$ cat config.mk
export PLATFORM = ihp-sg13g2
export DESIGN_NAME = mem_port_arbiter_flat
export DESIGN_NICKNAME = d
export VERILOG_FILES = /design/src/rtl/mem_port_arbiter_if.sv /design/src/rtl/mem_port_arbiter.sv /design/src/flat_wrapper.sv
export SDC_FILE = /design/constraint.sdc
export NUM_CORES = 1
export LEC_CHECK = 0
export BUFFER_PORTS_ARGS = -buffer_cell sg13g2_buf_1
export CAP_MARGIN = 30
export CORE_ASPECT_RATIO = 0.6
export CORE_UTILIZATION = 50
export CTS_CLUSTER_DIAMETER = 30
export DETAILED_ROUTE_END_ITERATION = 10
export PLACE_DENSITY = 0.87
export SETUP_SLACK_MARGIN = 0.1
export SYNTH_ARGS = -nofsm -noshare
export SYNTH_HDL_FRONTEND = slang
export SYNTH_SLANG_ARGS = --single-unit
$ cat constraint.sdc
create_clock -name clk -period 1.3 [get_ports clk]
set_input_delay 0.065 -clock clk [delete_from_list [all_inputs] [get_ports clk]]
set_output_delay 0.065 -clock clk [all_outputs]
set_load 0.01 [all_outputs]
$ cat src/rtl/mem_port_arbiter_if.sv
// Bundle of requester, memory-address-register and memory signals around mem_port_arbiter.
// The slave modport is the arbiter's view; master is the requester/memory side.
interface mem_port_arbiter_if #(
    parameter int ADDR_W = 13,
    parameter int DATA_W = 16
);
    logic              if_req;
    logic [ADDR_W-1:0] if_addr;
    logic              dm_req;
    logic              dm_we;
    logic [ADDR_W-1:0] dm_addr;
    logic [DATA_W-1:0] dm_wdata;
    logic              if_done;
    logic              dm_done;
    logic [DATA_W-1:0] rd_data;
    logic              err;
    logic              mar_write_en;
    logic              mar_read_en;
    logic [ADDR_W-1:0] mar_in;
    logic              mem_valid;
    logic              mem_we;
    logic [DATA_W-1:0] mem_wdata;
    logic              mem_ready;
    logic [DATA_W-1:0] mem_rdata;
    logic              busy;

    modport slave (
        input  if_req, if_addr, dm_req, dm_we, dm_addr, dm_wdata, mem_ready, mem_rdata,
        output if_done, dm_done, rd_data, err, mar_write_en, mar_read_en, mar_in,
               mem_valid, mem_we, mem_wdata, busy
    );

    modport master (
        output if_req, if_addr, dm_req, dm_we, dm_addr, dm_wdata, mem_ready, mem_rdata,
        input  if_done, dm_done, rd_data, err, mar_write_en, mar_read_en, mar_in,
               mem_valid, mem_we, mem_wdata, busy
    );
endinterface

$ cat src/rtl/mem_port_arbiter.sv
// Round-robin arbiter sharing one memory port between instruction fetch and data access.
// Each transaction walks LOAD -> PRESENT -> ACCESS -> RESP with all outputs registered.
module mem_port_arbiter #(
    parameter int ADDR_W  = 13,
    parameter int DATA_W  = 16,
    parameter int TIMEOUT = 15
) (
    input  logic                clk,
    input  logic                rst,
    mem_port_arbiter_if.slave   bus
);
    typedef enum logic [2:0] {
        IDLE,
        LOAD,
        PRESENT,
        ACCESS,
        RESP
    } state_t;

    localparam logic [7:0] LAST_CNT = 8'(TIMEOUT - 1);

    state_t            state_q;
    logic              owner_q;       // 1 = data port owns the current transaction
    logic              last_owner_q;  // 1 = data port owned the previous one
    logic              we_q;
    logic [DATA_W-1:0] wdata_q;
    logic [7:0]        cnt_q;

    logic              if_done_q;
    logic              dm_done_q;
    logic [DATA_W-1:0] rd_data_q;
    logic              err_q;
    logic              mar_write_en_q;
    logic              mar_read_en_q;
    logic [ADDR_W-1:0] mar_in_q;
    logic              mem_valid_q;
    logic              mem_we_q;
    logic [DATA_W-1:0] mem_wdata_q;
    logic              busy_q;

    logic              grant_dm_d;

    // Data port wins when it is the only requester or when fetch owned the last transaction.
    always_comb begin
        grant_dm_d = bus.dm_req && (!bus.if_req || !last_owner_q);
    end

    always_ff @(posedge clk) begin
        if (rst) begin
            state_q        <= IDLE;
            owner_q        <= 1'b0;
            last_owner_q   <= 1'b1;
            we_q           <= 1'b0;
            wdata_q        <= '0;
            cnt_q          <= '0;
            if_done_q      <= 1'b0;
            dm_done_q      <= 1'b0;
            rd_data_q      <= '0;
            err_q          <= 1'b0;
            mar_write_en_q <= 1'b0;
            mar_read_en_q  <= 1'b0;
            mar_in_q       <= '0;
            mem_valid_q    <= 1'b0;
            mem_we_q       <= 1'b0;
            mem_wdata_q    <= '0;
            busy_q         <= 1'b0;
        end else begin
            case (state_q)
                IDLE: begin
                    if (bus.if_req || bus.dm_req) begin
                        owner_q        <= grant_dm_d;
                        last_owner_q   <= grant_dm_d;
                        mar_in_q       <= grant_dm_d ? bus.dm_addr : bus.if_addr;
                        we_q           <= grant_dm_d && bus.dm_we;
                        wdata_q        <= grant_dm_d ? bus.dm_wdata : '0;
                        mar_write_en_q <= 1'b1;
                        busy_q         <= 1'b1;
                        state_q        <= LOAD;
                    end
                end
                LOAD: begin
                    mar_write_en_q <= 1'b0;
                    mar_read_en_q  <= 1'b1;
                    state_q        <= PRESENT;
                end
                PRESENT: begin
                    mar_read_en_q <= 1'b0;
                    mem_valid_q   <= 1'b1;
                    mem_we_q      <= we_q;
                    mem_wdata_q   <= wdata_q;
                    cnt_q         <= '0;
                    state_q       <= ACCESS;
                end
                ACCESS: begin
                    // A late mem_ready on the final allowed cycle still counts as success.
                    if (bus.mem_ready || cnt_q == LAST_CNT) begin
                        mem_valid_q <= 1'b0;
                        mem_we_q    <= 1'b0;
                        mem_wdata_q <= '0;
                        if_done_q   <= !owner_q;
                        dm_done_q   <= owner_q;
                        err_q       <= !bus.mem_ready;
                        rd_data_q   <= (bus.mem_ready && !we_q) ? bus.mem_rdata : '0;
                        state_q     <= RESP;
                    end else begin
                        cnt_q <= cnt_q + 8'd1;
                    end
                end
                RESP: begin
                    if_done_q <= 1'b0;
                    dm_done_q <= 1'b0;
                    err_q     <= 1'b0;
                    busy_q    <= 1'b0;
                    state_q   <= IDLE;
                end
                default: begin
                    state_q <= IDLE;
                end
            endcase
        end
    end

    assign bus.if_done      = if_done_q;
    assign bus.dm_done      = dm_done_q;
    assign bus.rd_data      = rd_data_q;
    assign bus.err          = err_q;
    assign bus.mar_write_en = mar_write_en_q;
    assign bus.mar_read_en  = mar_read_en_q;
    assign bus.mar_in       = mar_in_q;
    assign bus.mem_valid    = mem_valid_q;
    assign bus.mem_we       = mem_we_q;
    assign bus.mem_wdata    = mem_wdata_q;
    assign bus.busy         = busy_q;
endmodule

$ cat src/flat_wrapper.sv
// flat-port wrapper written by rule: the top's interface ports become plain ports
module mem_port_arbiter_flat 
#(
    parameter int ADDR_W  = 13,
    parameter int DATA_W  = 16,
    parameter int TIMEOUT = 15
)
  (clk, rst, bus_if_req, bus_if_addr, bus_dm_req, bus_dm_we, bus_dm_addr, bus_dm_wdata, bus_mem_ready, bus_mem_rdata, bus_if_done, bus_dm_done, bus_rd_data, bus_err, bus_mar_write_en, bus_mar_read_en, bus_mar_in, bus_mem_valid, bus_mem_we, bus_mem_wdata, bus_busy);
  mem_port_arbiter_if #(.ADDR_W(ADDR_W), .DATA_W(DATA_W)) bus_i ();
  input  logic clk;
  input  logic rst;
  input wire logic [$bits(bus_i.if_req)-1:0] bus_if_req;
  input wire logic [$bits(bus_i.if_addr)-1:0] bus_if_addr;
  input wire logic [$bits(bus_i.dm_req)-1:0] bus_dm_req;
  input wire logic [$bits(bus_i.dm_we)-1:0] bus_dm_we;
  input wire logic [$bits(bus_i.dm_addr)-1:0] bus_dm_addr;
  input wire logic [$bits(bus_i.dm_wdata)-1:0] bus_dm_wdata;
  input wire logic [$bits(bus_i.mem_ready)-1:0] bus_mem_ready;
  input wire logic [$bits(bus_i.mem_rdata)-1:0] bus_mem_rdata;
  output wire logic [$bits(bus_i.if_done)-1:0] bus_if_done;
  output wire logic [$bits(bus_i.dm_done)-1:0] bus_dm_done;
  output wire logic [$bits(bus_i.rd_data)-1:0] bus_rd_data;
  output wire logic [$bits(bus_i.err)-1:0] bus_err;
  output wire logic [$bits(bus_i.mar_write_en)-1:0] bus_mar_write_en;
  output wire logic [$bits(bus_i.mar_read_en)-1:0] bus_mar_read_en;
  output wire logic [$bits(bus_i.mar_in)-1:0] bus_mar_in;
  output wire logic [$bits(bus_i.mem_valid)-1:0] bus_mem_valid;
  output wire logic [$bits(bus_i.mem_we)-1:0] bus_mem_we;
  output wire logic [$bits(bus_i.mem_wdata)-1:0] bus_mem_wdata;
  output wire logic [$bits(bus_i.busy)-1:0] bus_busy;
  assign bus_i.if_req = bus_if_req;
  assign bus_i.if_addr = bus_if_addr;
  assign bus_i.dm_req = bus_dm_req;
  assign bus_i.dm_we = bus_dm_we;
  assign bus_i.dm_addr = bus_dm_addr;
  assign bus_i.dm_wdata = bus_dm_wdata;
  assign bus_i.mem_ready = bus_mem_ready;
  assign bus_i.mem_rdata = bus_mem_rdata;
  assign bus_if_done = bus_i.if_done;
  assign bus_dm_done = bus_i.dm_done;
  assign bus_rd_data = bus_i.rd_data;
  assign bus_err = bus_i.err;
  assign bus_mar_write_en = bus_i.mar_write_en;
  assign bus_mar_read_en = bus_i.mar_read_en;
  assign bus_mar_in = bus_i.mar_in;
  assign bus_mem_valid = bus_i.mem_valid;
  assign bus_mem_we = bus_i.mem_we;
  assign bus_mem_wdata = bus_i.mem_wdata;
  assign bus_busy = bus_i.busy;
  mem_port_arbiter #(.ADDR_W(ADDR_W), .DATA_W(DATA_W), .TIMEOUT(TIMEOUT)) u_core (.clk(clk), .rst(rst), .bus(bus_i));
endmodule
==> metrics, run 1 <==
status finished, violations left; failing checks max-fanout violations; GRT Overall Usage 0.0987; Placed Cells 594; Tap Cells 0; DRC errors left 0; Slowest-stage cell, CP nor4_2; # diodes 0; TritonCTS clock tree done; fin worst setup slack 0.0387 ns; post-DP HPWL roughly 12000 µm; crit-path max FO 8; critical path class flop to flop; Tcrit/Tclk final 0.970; # IOs 117; multiplexer share of the synthesized area 0.0343; kind of end point of the critical path flop; Rows 23; Crit. Startpoint u_core.cnt_q[5]; Fmax achieved 793 MHz; Metal2 Routed Length around 9700 µm; fill count roughly 490; Cell Chain, Critical Path or3_1, buf_1, nor4_2, nor3_2, buf_4, o21ai_1, a21oi_1; Final ANT Viol Nets 0; die width 186 µm; Syn Area/Cell 18.0 µm²; post-synthesis sequential area ratio 0.591; max cap viols 0; largest family of logic cells by synthesized area simple AND/OR/NAND/NOR gates; CTS clk-pin slew, worst paths ~0.030 ns; share of layout cells above drive strength 1 0.0774; die height 126 µm; initial core utilization 0.525; Layout area overhead 45.5%; worst min-delay path startpoint bus_if_addr[6]; Setup TNS Final 0 ns; first-pass GRT wire length ~26000 µm; core area about 0.013 mm²; Layout Nets 725; TritonCTS buffer count 17; vias 3912; maximum vdd drop roughly 9.6 mV; Slew @ Worst Pin ~0.24 ns; Yosys reg bits 83; XOR/XNOR Fraction of Synth Area 0.0127; Compound-Gate Fraction of Synth Area 0.123; Top delay family on crit path simple AND/OR/NAND/NOR gates; Buf/Inv on CP 2; Synth cell types 32; Period minus WS final around 1.3 ns; Slew Limit Fails 0; Hold Path Class input port to flop; final setup violating endpoints 0; Slew HR 0.904; largest net degree at the start of global routing 17; CTS Sinks 83; Total Power 6.99 mW; CTS root buf buf_8; drt total wl approximately 19000 µm; Simple-Gate Fraction of Synth Area 0.194; Mapped Cells about 380; top_reg_cell synth dfrbpq_1; Worst Skew 0.00330 ns; worst r2r src u_core.cnt_q[5]; max-fanout violation count 1; fin cells 672; final hold vios 0; clock buffer depth 2; Pwr Density approximately 700 mW/mm²; vias per cell 5.82; 1st-iter DRT viols 264; WL per Instance 27.5 µm; WL Metal4 1490 µm; GPL Wtd Cong 0.513; number of antenna violations at the first check in global routing 0; crit path DAT 1.42 ns; worst-skew pair later-pin latency a little under 0.3 ns; Post-Syn Area 0.00688 mm²; RSZ-0062 raised after global routing yes; DP Worst Slack -0.000465 ns; CP required 1.46 ns; Worst setup SP type flop; I/O Buffers about 120; DR top layer Metal5; Pre-Repair DR Iteration Count 4; slowest stage delay, CP around 0.19 ns; H-tree depth 4; synth warn 1; die area between 0.02 and 0.025 mm²; vias in the first global route 3833; gr ovfl total 0; leak pwr 280 nW; Final Core Density 0.764; Metal3 wire length 7310 µm
[Yosys cell counts, types with 3 or more instances]
| master | instances | share of area |
|---|---|---|
| a22oi_1 | 18 | 0.028 |
| xor2_1 | 5 | 0.011 |
| nand2_1 | 23 | 0.024 |
| inv_1 | 7 | 0.0055 |
| a21oi_1 | 26 | 0.034 |
| nor3_1 | 17 | 0.022 |
| o21ai_1 | 37 | 0.049 |
| dfrbpq_1 | 83 | 0.59 |
| buf_1 | 17 | 0.018 |
| or2_1 | 3 | 0.0040 |
| nor2_1 | 59 | 0.062 |
| buf_2 | 7 | 0.0092 |
| buf_8 | 3 | 0.010 |
| nand3_1 | 21 | 0.028 |
| nand2b_1 | 20 | 0.026 |
| a21o_1 | 3 | 0.0055 |
| mux2_1 | 13 | 0.034 |
[layout make-up]
cell class,instances,area (µm²),share of cell area
clock inverters,13,70.8,0.00707
inverters,7,38.1,0.00381
tie cells,83,602,0.0602
flip-flops and latches,83,4080,0.407
clock buffers,17,749,0.0749
repair buffers,205,1930,0.193
multi-input cells,264,2540,0.254
[tightest hold or removal path, cell delays in order]
cell and delay (ns):
buf_1 0.05, mux2_1 0.11, nor2_1 0.05, nor3_1 0.04
[worst paths after layout]
kind	end	slack [ns]	depth (start not counted)
max reg2reg	u_core.bus.mem_wdata[11]	0.04	7
min	u_core.bus.mar_in[6]	0.06	4
min reg2reg	u_core.bus.mem_wdata[10]	0.30	2
max	u_core.bus.mem_wdata[11]	0.04	7
[kinds of logic (layout without fill, tap and decap cells)]
logic type | after synthesis | after routing
flip-flops | 83 | 83
XOR/XNOR | 6 | 6
other | 1 | 83
multiplexers | 13 | 13
AO/OA/AOI/OAI | 87 | 87
AND/OR/NAND/NOR | 158 | 158
buffers and inverters | 34 | 242
[stage by stage]
stage,instance area (µm²),hold slack (ns)
after floorplan,7470,0.164
after global placement,8380,0.226
after detailed placement,8380,0.230
after CTS,9840,0.0313
after global routing,10000,0.0558
final,10000,0.0564
[sequential cells by signal, summed over array words and instances (netlist names)]
register,cells
u_core.bus.mem_valid,1
u_core.cnt_q,8
u_core.bus.err,1
u_core.we_q,1
u_core.bus.mar_read_en,1
u_core.bus.mar_write_en,1
u_core.bus.rd_data,16
u_core.last_owner_q,1
u_core.bus.mar_in,13
u_core.bus.mem_we,1
u_core.state_q,3
u_core.bus.if_done,1
u_core.bus.busy,1
u_core.owner_q,1
u_core.bus.dm_done,1
u_core.bus.mem_wdata,16
u_core.wdata_q,16
[where the power goes]
group	total, mW	internal (mW)	switching, mW
Combinational	0.593	0.259	0.334
Clock	2.74	1.87	0.869
Sequential	3.66	3.61	0.0500
[placed cells by master (no fill, tap or decap), types with 3 or more instances in the layout]
master,synthesis,routed
a21o_1,3,3
nand2b_1,20,18
xor2_1,5,5
a22oi_1,18,18
buf_8,3,5
buf_16,0,17
buf_1,17,154
nand3_1,21,21
tiehi,1,83
dfrbpq_2,0,5
or2_1,3,3
nor3_1,17,16
o21ai_1,37,37
dfrbpq_1,83,78
mux2_1,13,13
nand2_1,23,22
buf_4,0,3
inv_1,7,20
buf_2,7,10
a21oi_1,26,25
dlygate4sd3_1,0,33
nor2_1,59,59
nor3_2,2,3
[layer usage]
metal | up-vias | global-route usage
Metal1 | 1869 | -
Metal2 | 1829 | 0.259
Metal3 | 212 | 0.141
Metal4 | 2 | 0.00859
Metal5 | - | 0
[what timing repair did]
action	CTS	global route
resized for setup	6	23
setup endpoints to repair	41	69
endpoints found under the hold margin	33	0
setup buffers	7	8
pin swaps	4	9
hold buffers	33	0
No activity file was read; power rests on OpenSTA's default activity.
==> run 2, diff against run 1 <==
--- a/config.mk
+++ b/config.mk
@@ -9,8 +9,9 @@
 export CAP_MARGIN = 30
 export CORE_ASPECT_RATIO = 0.6
 export CORE_UTILIZATION = 50
-export CTS_CLUSTER_DIAMETER = 30
+export CTS_CLUSTER_DIAMETER = 120
 export DETAILED_ROUTE_END_ITERATION = 10
+export GPL_TIMING_DRIVEN = 0
 export PLACE_DENSITY = 0.87
 export SETUP_SLACK_MARGIN = 0.1
 export SYNTH_ARGS = -nofsm -noshare
==> constraint.sdc (replaced) <==
create_clock -name clk -period 1.4 [get_ports clk]
set_input_delay 0.07 -clock clk [delete_from_list [all_inputs] [get_ports clk]]
set_output_delay 0.07 -clock clk [all_outputs]
set_load 0.01 [all_outputs]
==> run 2 against run 1 <==
Effect of this change:
- the run still ends with max-fanout violations unresolved
- clock skew up 0.016 ns
- fmax down 8.2%
- hold slack worse by 0.0058 ns
- global-route usage up 1.4 points
- non-clock buffer count up 14
- sequential share of layout area down 1.3 points
- clock-buffer cell count unchanged
- power down 4.2%
- worst setup slack worse by 0.012 ns
- routed wire length up 22%
- sequential cell count unchanged
- combinational power up 20%
- critical endpoint is now u_core.bus.rd_data[8]
- largest cell class unchanged
==> metrics, run 2 (synthesis gave the netlist of run 1 again) <==
Period minus WS final 1.37 ns (was 1.26 ns); Hold Path Class input port to flop (unchanged); H-tree depth 4 (unchanged); largest net degree at the start of global routing 17 (unchanged); Final Core Density 0.789 (was 0.764); fin cells 686 (was 672); most common cell after layout, fill and taps aside buf_1 (unchanged); FF-to-FF End u_core.bus.rd_data[8] (was u_core.bus.mem_wdata[11]); Setup TNS Final 0 ns (unchanged); failing checks max-fanout violations (unchanged); drt total wl 22700 µm (was 18500 µm); worst r2r src u_core.cnt_q[3] (was u_core.cnt_q[5]); Pwr Density 648 mW/mm² (was 699 mW/mm²); TritonCTS buffer count 17 (unchanged); Fmax achieved 728 MHz (was 793 MHz); I/O Buffers 115 (was 116); core area 0.0131 mm² (unchanged); vias 4337 (was 3912); vias in the first global route 3991 (was 3833); maximum vdd drop 9.33 mV (was 9.59 mV); Layout area overhead 50.3% (was 45.5%); critical path class flop to flop (unchanged); Crit. Startpoint u_core.cnt_q[3] (was u_core.cnt_q[5]); CTS clk-pin slew, worst paths 0.03 ns (about the same); post-DP HPWL 12700 µm (was 11900 µm); flop2flop setup slack 0.03 ns (was 0.04 ns); number of antenna violations at the first check in global routing 0 (unchanged); fin worst setup slack 0.0268 ns (was 0.0387 ns); worst-skew pair later-pin latency 0.31 ns (was 0.29 ns); GRT Overall Usage 0.112 (was 0.0987); vias per cell 6.32 (was 5.82); Cell Chain, Critical Path nand3_1, buf_1, or4_1, a21oi_2, buf_8, buf_16, buf_16, nand3_1, o21ai_1 (was or3_1, buf_1, nor4_2, nor3_2, buf_4, o21ai_1, a21oi_1); Tcrit/Tclk final 0.981 (was 0.970); crit-path max FO 8 (unchanged); Slowest-stage cell, CP or4_1 (was nor4_2); DRC errors left 0 (unchanged); Pre-Repair DR Iteration Count 5 (was 4); max cap viols 0 (unchanged); Slew HR 0.872 (was 0.904); TritonCTS clock tree done (unchanged); final hold vios 0 (unchanged); Tap Cells 0 (unchanged); slowest stage delay, CP 0.25 ns (was 0.19 ns); WL per Instance 33.1 µm (was 27.5 µm); kind of end point of the critical path flop (unchanged); Worst setup SP type flop (unchanged); commonest non-fill, non-tap cells in the layout buf_1 (156), tiehi (83), dfrbpq_1 (77) (was buf_1 (154), tiehi (83), dfrbpq_1 (78)); Rows 23 (unchanged); Placed Cells 604 (was 594); GPL Wtd Cong 0.511 (was 0.513); share of layout cells above drive strength 1 0.0948 (was 0.0774); DP Worst Slack -0.179 ns (was -0.000465 ns); CTS Sinks 83 (unchanged); worst setup path end u_core.bus.rd_data[8] (was u_core.bus.mem_wdata[11]); Metal2 Routed Length 10400 µm (was 9690 µm); Final ANT Viol Nets 0 (unchanged); Layout Nets 739 (was 725); die width 186 µm (unchanged); clock buffer depth 2 (unchanged); RSZ-0062 raised after global routing yes (unchanged); die height 126 µm (unchanged); CP required 1.56 ns (was 1.46 ns); WL Metal4 3240 µm (was 1490 µm); fill count 444 (was 491); Total Power 6.70 mW (was 6.99 mW); # IOs 117 (unchanged); status finished, violations left (unchanged); die area 0.0235 mm² (unchanged); initial core utilization 0.525 (unchanged); Worst Skew 0.0197 ns (was 0.00330 ns); CTS root buf buf_8 (unchanged); reg2reg path depth 9 (was 7); crit path DAT 1.54 ns (was 1.42 ns); Metal3 wire length 8930 µm (was 7310 µm); 1st-iter DRT viols 473 (was 264); leak pwr 272 nW (was 280 nW); Slew @ Worst Pin 0.321 ns (was 0.240 ns); final setup violating endpoints 0 (unchanged); # diodes 0 (unchanged); first-pass GRT wire length 29100 µm (was 26100 µm); gr ovfl total 0 (unchanged); Slew Limit Fails 0 (unchanged); max-fanout violation count 1 (unchanged)
-- run 2: changes by cell type in the layout (fill, tap and decap cells not counted), sizes merged --
cell	delta
dlygate4sd3	-1
buf	+15
-- run 2: layout make-up --
class | count | area (µm²) | area share
plain buffers | 27 | 352 | 0.0340
clock buffers | 17 | 749 | 0.0725
clock inverters | 13 | 70.8 | 0.00684
inverters | 7 | 38.1 | 0.00368
flip-flops and latches | 83 | 4080 | 0.394
repair buffers | 192 | 1910 | 0.185
multi-input cells | 264 | 2540 | 0.246
tie cells | 83 | 602 | 0.0583
-- run 2: critical path, delay by kind of cell (launching register included) --
kind,cells,cell delay (ns)
compound gates,2,0.21
simple gates,3,0.47
flops,1,0.19
buf+inv,4,0.36
-- run 2: per-stage QoR --
stage | area [µm²] | hold WS (ns)
2_1_floorplan | 7470 | 0.169
5_1_grt | 10300 | 0.0248
3_3_place_gp | 8310 | 0.230
3_5_place_dp | 8490 | 0.236
6_report | 10300 | 0.0506
4_1_cts | 9970 | 0.0417
-- run 2: worst min path at each step --
| stage | from | endpoint | slack [ns] | cells past startpoint |
|---|---|---|---|---|
| 2_1_floorplan | bus_mem_rdata[10] | u_core.bus.rd_data[10] | 0.17 | 2 |
| 3_3_place_gp | bus_mem_rdata[0] | u_core.bus.rd_data[0] | 0.23 | 3 |
| 3_5_place_dp | bus_mem_rdata[12] | u_core.bus.rd_data[12] | 0.24 | 3 |
| 4_1_cts | bus_dm_addr[11] | u_core.bus.mar_in[11] | 0.04 | 4 |
| 5_1_grt | bus_if_addr[10] | u_core.bus.mar_in[10] | 0.02 | 4 |
| 6_report | bus_dm_addr[11] | u_core.bus.mar_in[11] | 0.05 | 4 |
-- run 2: routing by layer --
metal   track usage  up-vias  part of all wire
Metal2        0.279     2045              0.46
Metal5            0        -            0.0043
Metal1            -     1900                 -
Metal4       0.0242       14              0.14
Metal3        0.161      378              0.39
-- run 2: repair_timing --
item / CTS / global route
resized for setup: 25 / 32
endpoints found under the hold margin: 32 / 0
pin swaps: 11 / 8
endpoints found under the setup margin: 57 / 47
hold buffers: 32 / 0
cloned: 0 / 0
setup buffers: 5 / 15
-- run 2: power by group --
| part | switching (mW) | internal (mW) | total, mW |
|---|---|---|---|
| Sequential | 0.0469 | 3.35 | 3.40 |
| Clock | 0.848 | 1.74 | 2.59 |
| Combinational | 0.385 | 0.328 | 0.713 |
| Total | 1.28 | 5.42 | 6.70 |
==> run 3, diff against run 2 <==
--- a/config.mk
+++ b/config.mk
@@ -8,8 +8,8 @@
 export BUFFER_PORTS_ARGS = -buffer_cell sg13g2_buf_1
 export CAP_MARGIN = 30
 export CORE_ASPECT_RATIO = 0.6
+export CORE_MARGIN = 20
 export CORE_UTILIZATION = 50
-export CTS_CLUSTER_DIAMETER = 120
 export DETAILED_ROUTE_END_ITERATION = 10
 export GPL_TIMING_DRIVEN = 0
 export PLACE_DENSITY = 0.87
==> run 3 against run 2 <==
Effect of this change:
- the run still ends with max-fanout violations unresolved
- highest routed layer unchanged
- routed wire length shrank 3.5%
- largest cell class unchanged
- non-clock buffer count down 1
- clock-buffer cell count unchanged
- global-route usage decreased by 0.62 points
- critical path type unchanged
==> metrics, run 3 (synthesis gave the netlist of run 1 again) <==
status finished, violations left (unchanged); failing checks max-fanout violations (unchanged); Placed Cells 604 (unchanged); Tcrit/Tclk final 0.981 (about the same); 1st-iter DRT viols 430 (was 473); max cap viols 0 (unchanged); WL per Instance 31.9 µm (was 33.1 µm); number of antenna violations at the first check in global routing 0 (unchanged); CTS clk-pin slew, worst paths 0.03 ns (about the same); gr ovfl total 0 (unchanged); post-DP HPWL 12700 µm (about the same); TritonCTS buffer count 17 (unchanged); die width 191 µm (was 186 µm); GRT Overall Usage 0.106 (was 0.112); Most Frequent Cell on Critical Path nand3_1; Finished Cell Area 0.0102 mm² (was 0.0103 mm²); die height 131 µm (was 126 µm); most common cell after layout, fill and taps aside buf_1 (unchanged); Pre-Repair DR Iteration Count 4 (was 5); H-tree depth 4 (unchanged); vias 4239 (was 4337); Worst Skew 0.00892 ns (was 0.0197 ns); initial core utilization 0.523 (was 0.525); WHS 0.0388 ns (was 0.0506 ns); GPL Wtd Cong 0.541 (was 0.511); drt total wl 21900 µm (was 22700 µm); I/O Buffers 115 (unchanged); Layout Nets 738 (was 739); Slew @ Worst Pin 0.263 ns (was 0.321 ns); # IOs 117 (unchanged); Slowest-stage cell, CP or4_1 (unchanged); share of layout cells above drive strength 1 0.0905 (was 0.0948); max-fanout violation count 1 (unchanged); fin cells 685 (was 686); CTS Sinks 83 (unchanged); Hold Path Class input port to flop (unchanged); Tap Cells 0 (unchanged); Slew HR 0.895 (was 0.872); vias in the first global route 4006 (was 3991); CP required 1.56 ns (about the same); worst-skew pair later-pin latency 0.30 ns (was 0.31 ns); Buf/Inv on CP 3 (was 4); crit path DAT 1.53 ns (was 1.54 ns); Final Core Density 0.777 (was 0.789); Fmax achieved 728 MHz (about the same); final hold vios 0 (unchanged); fin worst setup slack 0.0264 ns (was 0.0268 ns); Top delay family on crit path simple AND/OR/NAND/NOR gates (unchanged); Layout area overhead 48.4% (was 50.3%); RSZ-0062 raised after global routing yes (unchanged); leak pwr 278 nW (was 272 nW); largest net degree at the start of global routing 17 (unchanged); WL Metal4 2020 µm (was 3240 µm); clock buffer depth 2 (unchanged); maximum vdd drop 10.4 mV (was 9.33 mV); Slew Limit Fails 0 (unchanged); # diodes 0 (unchanged); TritonCTS clock tree done (unchanged); Rows 23 (unchanged); core area 0.0131 mm² (about the same); first-pass GRT wire length 29700 µm (was 29100 µm); vias per cell 6.19 (was 6.32); DP Worst Slack -0.229 ns (was -0.179 ns); final setup violating endpoints 0 (unchanged); critical path class flop to flop (unchanged); commonest non-fill, non-tap cells in the layout buf_1 (161), tiehi (83), dfrbpq_1 (78) (was buf_1 (156), tiehi (83), dfrbpq_1 (77)); Final ANT Viol Nets 0 (unchanged); Total Power 6.62 mW (was 6.70 mW); Cell Chain, Critical Path nand3_1, or4_1, a21oi_2, buf_2, buf_8, buf_16, nand3_1, o21ai_1 (was nand3_1, buf_1, or4_1, a21oi_2, buf_8, buf_16, buf_16, nand3_1, o21ai_1); slowest stage delay, CP 0.27 ns (was 0.25 ns); Area after DPL 0.00849 mm² (unchanged); die area 0.0250 mm² (was 0.0235 mm²); Period minus WS final 1.37 ns (about the same); CTS root buf buf_8 (unchanged); kind of end point of the critical path flop (unchanged); Worst setup SP type flop (unchanged); crit-path max FO 4 (was 8); Setup TNS Final 0 ns (unchanged); Metal3 wire length 9160 µm (was 8930 µm); Pwr Density 649 mW/mm² (was 648 mW/mm²); DRC errors left 0 (unchanged); Metal2 Routed Length 10600 µm (was 10400 µm)
## run 3: area by class of cell
cell class                      instances  area [µm²]
Sequential cell                        83        4080
Fill cell                             470        2940
Multi-Input combinational cell        264        2540
Timing Repair Buffer                  191        1840
Clock buffer                           17         749
Tie cell                               83         602
Buffer                                 27         287
Clock inverter                         13        70.8
Inverter                                7        39.9
## run 3: worst reg2reg max path, delay by kind of cell (launching register included)
family / cells / stage delay (ns)
flops: 1 / 0.20
simple gates: 3 / 0.48
compound gates: 2 / 0.26
buf+inv: 3 / 0.29
## run 3: power breakdown
| group | switching (mW) | internal (mW) |
|---|---|---|
| combinational | 0.362 | 0.275 |
| sequential | 0.0472 | 3.35 |
| clock | 0.847 | 1.74 |
| total | 1.26 | 5.37 |
## run 3: worst paths after layout
path	from	end	slack (ns)	depth (start not counted)
worst min register to register	u_core.wdata_q[11]	u_core.bus.mem_wdata[11]	0.30	2
worst min-delay path	bus_dm_wdata[7]	u_core.wdata_q[7]	0.04	3
worst max register to register	u_core.cnt_q[2]	u_core.bus.rd_data[13]	0.03	8
worst max-delay path	u_core.cnt_q[2]	u_core.bus.rd_data[13]	0.03	8
## run 3: what timing repair did
action                                  4_1_cts  5_1_grt
setup buffers                                 9       11
gates resized for setup                      13       33
endpoints found under the setup margin       50       49
pin swaps                                     8       17
endpoints found under the hold margin        31        0
hold buffers                                 31        0
## run 3: per-layer routing
| layer | track usage | vias up | part of all wire |
|---|---|---|---|
| Metal1 | - | 1889 | - |
| Metal2 | 0.270 | 2055 | 0.49 |
| Metal3 | 0.154 | 282 | 0.42 |
| Metal4 | 0.0160 | 13 | 0.092 |
| Metal5 | 0 | - | 0.0031 |
